==> config.mk <==
export PLATFORM = ihp-sg13g2
export DESIGN_NAME = max_unpool_stream
export DESIGN_NICKNAME = d
export VERILOG_FILES = /design/src/rtl/max_unpool_stream.sv
export SDC_FILE = /design/constraint.sdc
export NUM_CORES = 1
export LEC_CHECK = 0
export ABC_CLOCK_PERIOD_IN_PS = 2100
export BUFFER_PORTS_ARGS = -buffer_cell sg13g2_buf_2
export CORE_MARGIN = 25
export CORE_UTILIZATION = 60
export DETAILED_ROUTE_END_ITERATION = 16
export GPL_ROUTABILITY_DRIVEN = 0
export PLACE_DENSITY = 0.77
export SLEW_MARGIN = 20
export SYNTH_ARGS = -nofsm -noshare
export SYNTH_HDL_FRONTEND = slang
export SYNTH_SLANG_ARGS = --single-unit
export TNS_END_PERCENT = 50
==> constraint.sdc <==
create_clock -name clk -period 2.1 [get_ports clk]
set_input_delay 0.21 -clock clk [delete_from_list [all_inputs] [get_ports clk]]
set_output_delay 0.21 -clock clk [all_outputs]
set_load 0.005 [all_outputs]
==> src/rtl/max_unpool_stream.sv <==
// Streaming 2x2 max-unpool: buffers one pooled row, then emits the two full-resolution rows it covers.
// Define UNPOOL_REPLICATE_EN for nearest-neighbour upsampling (argmax index ignored, not stored).
module max_unpool_stream #(
  parameter int DATA_WIDTH = 16,
  parameter int OutputH    = 28,
  parameter int OutputW    = 28
) (
  input  logic                  clk,
  input  logic                  rst_n,
  input  logic                  in_valid,
  output logic                  in_ready,
  input  logic [DATA_WIDTH-1:0] in_data,
  input  logic [1:0]            in_idx,
  output logic                  out_valid,
  input  logic                  out_ready,
  output logic [DATA_WIDTH-1:0] out_data,
  output logic                  out_sof,
  output logic                  out_last,
  output logic                  frame_done
);

  localparam int PoolW = OutputW / 2;
  localparam int PoolH = OutputH / 2;
  localparam int FcolW = (PoolW > 1) ? $clog2(PoolW) : 1;
  localparam int ColW  = FcolW + 1;
  localparam int RowW  = (PoolH > 1) ? $clog2(PoolH) : 1;
`ifdef UNPOOL_REPLICATE_EN
  localparam int EntryW = DATA_WIDTH;
`else
  localparam int EntryW = DATA_WIDTH + 2;
`endif

  typedef enum logic {FILL, EMIT} state_e;

  state_e                stateReg, stateNext;
  logic                  armedReg;
  logic [FcolW-1:0]      fcolReg;
  logic [ColW-1:0]       ocolReg;
  logic                  oparReg;
  logic [RowW-1:0]       prowReg;
  logic [DATA_WIDTH-1:0] outDataReg;
  logic                  frameDoneReg;
  logic [EntryW-1:0]     rowBuf [PoolW];

  logic                  inFire, outFire, fcolEnd, ocolEnd, prowLast, loadPix;
  logic [EntryW-1:0]     wrEntry, rdEntry;
  logic [ColW-1:0]       pfCol;
  logic                  pfPar;
  logic [DATA_WIDTH-1:0] pfPix;

  // State register
  always_ff @(posedge clk or negedge rst_n) begin
    if (!rst_n) stateReg <= FILL;
    else        stateReg <= stateNext;
  end

  // Next-state logic
  always_comb begin
    stateNext = stateReg;
    case (stateReg)
      FILL:    if (inFire && fcolEnd) stateNext = EMIT;
      EMIT:    if (outFire && ocolEnd && oparReg) stateNext = FILL;
      default: stateNext = FILL;
    endcase
  end

  // FSM outputs; armedReg keeps in_ready low until the first edge after reset release
  always_comb begin
    in_ready  = (stateReg == FILL) && armedReg;
    out_valid = (stateReg == EMIT);
  end

  assign inFire   = in_valid && in_ready;
  assign outFire  = out_valid && out_ready;
  assign fcolEnd  = (fcolReg == FcolW'(PoolW - 1));
  assign ocolEnd  = (ocolReg == ColW'(OutputW - 1));
  assign prowLast = (prowReg == RowW'(PoolH - 1));

`ifdef UNPOOL_REPLICATE_EN
  logic unusedRep;
  assign wrEntry   = in_data;
  assign unusedRep = ^{in_idx, pfPar, pfCol[0]};
`else
  assign wrEntry = {in_idx, in_data};
`endif

  // Position of the pixel to prefetch into outDataReg: first pixel of the row pair when
  // filling completes, otherwise the pixel following the one being transferred.
  always_comb begin
    pfCol   = ocolReg + 1'b1;
    pfPar   = oparReg;
    if (ocolEnd) begin
      pfCol = '0;
      pfPar = 1'b1;
    end
    rdEntry = rowBuf[pfCol[ColW-1:1]];
    if (stateReg == FILL) begin
      pfCol   = '0;
      pfPar   = 1'b0;
      rdEntry = (PoolW == 1) ? wrEntry : rowBuf[0];
    end
  end

  always_comb begin
`ifdef UNPOOL_REPLICATE_EN
    pfPix = rdEntry;
`else
    pfPix = (rdEntry[EntryW-1 -: 2] == {pfPar, pfCol[0]}) ? rdEntry[DATA_WIDTH-1:0] : '0;
`endif
  end

  assign loadPix = (inFire && fcolEnd) || (outFire && !(ocolEnd && oparReg));

  // Row buffer has no reset: its contents are only read after a full row is written
  always_ff @(posedge clk) begin
    if (inFire) rowBuf[fcolReg] <= wrEntry;
  end

  always_ff @(posedge clk or negedge rst_n) begin
    if (!rst_n) begin
      armedReg     <= 1'b0;
      fcolReg      <= '0;
      ocolReg      <= '0;
      oparReg      <= 1'b0;
      prowReg      <= '0;
      outDataReg   <= '0;
      frameDoneReg <= 1'b0;
    end else begin
      armedReg     <= 1'b1;
      frameDoneReg <= outFire && out_last;
      if (inFire) fcolReg <= fcolEnd ? '0 : fcolReg + 1'b1;
      if (loadPix) outDataReg <= pfPix;
      if (outFire) begin
        if (ocolEnd) begin
          ocolReg <= '0;
          oparReg <= ~oparReg;
          if (oparReg) prowReg <= prowLast ? '0 : prowReg + 1'b1;
        end else begin
          ocolReg <= ocolReg + 1'b1;
        end
      end
    end
  end

  assign out_data   = outDataReg;
  assign out_sof    = out_valid && (prowReg == '0) && !oparReg && (ocolReg == '0);
  assign out_last   = out_valid && prowLast && oparReg && ocolEnd;
  assign frame_done = frameDoneReg;

endmodule

==> results.txt <==
* Vias in the first global route: about 9,500
* Diode count: 0
* Number of warnings reported in the yosys synthesis log: 1
* Core utilization of the finished layout: 71.86%
- The detail route stage leaves a number of antenna-violating nets equal to 0.
- Maximum single-stage delay on the critical path: between 0.3 and 0.4 ns
- Critical-path cell with the highest stage delay: sg13g2_buf_1
- Average wire per cell in the routed design: around 32 um
* Final layout net count: around 1,500
- Initial standard-cell utilization of the core: between 60% and 70%
- The final critical path takes up 91.10% of the cycle.
- First-pass GRT wire length: just over 70,000 um
- Hpwl dp: 34,700 um
- Cells with a size suffix above 1 make up a little over a tenth of the layout.
- Main combinational cell family by area after synthesis: multiplexers
- The min-delay analysis places its worst path in the category in -> reg.
* Post-detailed-route DRC marker count: 0
- In the global route stage, Metal3 resource usage came out at 15.62%.
* Fin crit period: 1.913 ns
- Final WL: roughly 47,000 um
- Mux contribution to synthesized area: between 20% and 30%
* CTS root buf: sg13g2_buf_8
- Top cells by area in the synthesized netlist: sg13g2_dfrbpq_1 56%, sg13g2_mux2_1 21%, sg13g2_mux4_1 4.9%, sg13g2_o21ai_1 2.4%, sg13g2_buf_1 1.9%
- Starting DRT DRC Count: roughly 550
* Result of the run: complete, no violations
- Synthesis produced a netlist whose cell count is 1,103.
* TritonCTS clock tree: done
- Critical-path cell list: nand2b_1, and2_1, buf_1, buf_1, mux2_1, o21ai_1, nor3_1, nor3_1, nor3_2
- Vert. Die Dim: 254.1 um
- Power per cell area: between 700 and 800 mW/mm2
- Max transition margin: roughly 77%
- Post CTS Setup Buffer Count: 0
- For this run, global-route usage on Metal2 was measured as approximately 23%.
- For the final database, setup skew stands at between 0.01 and 0.015 ns.
- Via count: roughly 9,000
* Synth-to-layout area growth: 17.21%
- The floorplan step set the die width to 254.1 um.
- Leak pwr: between 0.9 and 1 uW
- Number of buffers inserted by port buffering: 42
- The library cell used most frequently in the layout, excluding fill and tap cells, is sg13g2_mux2_1.
* Main flop type after synthesis: sg13g2_dfrbpq_1
- Metal4 Use GR: less than 1%
- Number of fillers in the final layout: 1,676
- Number of synthesized register bits: approximately 290
- Worst-case vdd ir drop: roughly 7.5 mV
* Cell area after layout: ~0.029 mm2
* Startpoint class of the critical path: flop
* Core Region: approximately 0.041 mm2
* Hold slack: 0.09166 ns
- Area share of the leading cell type in the synthesized netlist: a little under three fifths
- The clock tree synthesis step divided the H-tree into 3 levels.
- The share of the Yosys chip area taken by registers is ~56%.
- Final Hold Fails: 0
- Global-route congestion overflow total: 0
* Synthesized cell area: around 0.025 mm2
* Number of clock buffers inserted by TritonCTS: 45
* Critical Setup Path Class: reg -> reg
- Data required time of the worst path: about 2.3 ns
- Area fraction in compound gates after synthesis: 4.381%
- The sequential cells in the finished layout cover a total of around 0.014 mm2.
- Timing would allow up to approximately 520 MHz.
- Pins over their fanout limit: 0
* Fin. max-slew vios: 0
- Summing the areas of all and, or, nand and nor instances in the mapped netlist gives 7.752% of the synthesized area.
- Cell area after placement: about 0.027 mm2
- Endpoint arrival time on the critical path: approximately 2.1 ns
- Pin count of the biggest net entering global routing: 9
- The pre-antenna-repair detailed-routing pass consisted of 5 iterations.
- Summed negative setup slack over all endpoints: 0 ns
- Dividing the detail-routed via count by the number of cells gives 6.256.
- Largest fanout on the critical path: 8
- Setup violations remaining at the end of the flow were counted as 0.
* Setup repair after global routing missed its margin: false
- Category of the worst setup path capture point: flop
- Sum of internal, switching and leakage power: 21,060 uW
- In the layout the commonest cells are 295 x sg13g2_mux2_1, 285 x sg13g2_dfrbpq_1, 253 x sg13g2_tiehi.
- After clock tree synthesis, the clock-pin slew on the worst setup and hold paths is around 0.030 ns.
- The synthesized netlist contains 37 unique library cells.
- For the pin with the worst max-slew slack, the measured transition is between 0.5 and 0.6 ns.
- The number of antenna violations at the first check in global routing was 0.
- Share of the synthesized netlist area taken by xor and xnor gates: 0.3484%
- Total track usage: a little under a tenth
- TritonCTS sink count: 285
- Most crowded layer after global routing: Metal2
- In this run the core area contains 53 standard-cell rows.
- Count of max-cap constraint violations: 0
* Multi-input logic area: roughly 0.0097 mm2
- The die covers ~0.065 mm2.
- Clock Tree Buf Depth: 3
* Clock latency of the later-clocked register in the worst-skew pair: between 0.3 and 0.4 ns
- The flow inserted 0 tap cells.
- between 40 and 50 I/O pins were placed.
- Post-synthesis cell type with the largest combined area: sg13g2_dfrbpq_1
- Averaged over all synthesized cells, the footprint is around 23 um2.
cells by family (layout without fill, tap and decap cells):
| logic type | Yosys count | in the layout |
|---|---|---|
| DFF | 285 | 285 |
| and+or+nand+nor | 218 | 218 |
| muxes | 327 | 327 |
| other | 1 | 253 |
| xor gates and xnor gates | 6 | 6 |
| buffers and inverters | 155 | 257 |
| AOI/OAI and AO/OA | 111 | 111 |
flip-flops by register name, indices dropped and copies added, names as in the netlist:
signal      cells
frame_done      1
fcolReg         4
oparReg         1
armedReg        1
out_valid       1
ocolReg         5
out_data       16
prowReg         4
rowBuf        252
Yosys cell counts, types with 4 or more instances:
cell and n:
sg13g2_mux2_1 295, sg13g2_dfrbpq_1 285, sg13g2_buf_1 65, sg13g2_nor2_1 65
sg13g2_o21ai_1 65, sg13g2_nor3_1 50, sg13g2_buf_2 37, sg13g2_inv_1 35
sg13g2_mux4_1 32, sg13g2_nand2_1 32, sg13g2_a22oi_1 22, sg13g2_a21oi_1 14
sg13g2_nor3_2 11, sg13g2_buf_4 10, sg13g2_and2_1 9, sg13g2_nand3_1 9
sg13g2_nand2b_1 8, sg13g2_or2_1 8, sg13g2_buf_8 6, sg13g2_nor4_1 5
sg13g2_a221oi_1 4, sg13g2_nand4_1 4, sg13g2_nor2_2 4, sg13g2_nor2b_1 4
sg13g2_xnor2_1 4
power by group:
part	internal, uW	total [uW]	switching [uW]
combinational	2800	4840	2050
clock	3100	4700	1590
sequential	10600	11500	914
total	16500	21100	4550
timing repair:
item                       in CTS  in global routing
setup endpoints to repair       0                  1
hold buffers                    0                  0
gates resized for setup         0                  1
metal layers:
metal	share of wire, %	wire length (um)
Metal3	46	21550
Metal4	3.8	1813
Metal5	0.17	78
Metal2	50	23650
final timing paths:
check                                         from                       end  slack, ns  cells after the start
max                         ocolReg[1]$_DFFE_PN0P_   out_data[5]$_DFFE_PN0P_       0.19                      9
min in group asynchronous                    rst_n   out_data[1]$_DFFE_PN0P_       0.20                      1
max reg2reg                 ocolReg[1]$_DFFE_PN0P_   out_data[5]$_DFFE_PN0P_       0.19                      9
max in group asynchronous                    rst_n  out_data[15]$_DFFE_PN0P_       1.52                      2
min                                      out_ready      frame_done$_DFF_PN0_       0.09                      2
min reg2reg                out_data[9]$_DFFE_PN0P_   out_data[9]$_DFFE_PN0P_       0.31                      2
worst max-delay path: cells and delay by family (launching register included):
kind | cells | cell delay [ns]
simple gates | 5 | 0.61
flops | 1 | 0.27
buf+inv | 2 | 0.56
compound gates | 1 | 0.09
mux | 1 | 0.22
per-stage QoR:
step	worst slack, ns	cells
2_1_floorplan	0.6309	1355
3_3_place_gp	0.1708	1407
3_5_place_dp	0.1604	1407
4_1_cts	0.1371	1457
5_1_grt	0.09170	1457
6_report	0.1868	1457
layout make-up:
| type | count | share of cell area (%) |
|---|---|---|
| Sequential cell | 285 | 47.65 |
| Multi-Input combinational cell | 662 | 33.12 |
| Clock buffer | 50 | 6.997 |
| Tie cell | 253 | 6.267 |
| Timing Repair Buffer | 171 | 5.294 |
| Inverter | 36 | 0.6750 |
Power figures use the tool's default switching activity.
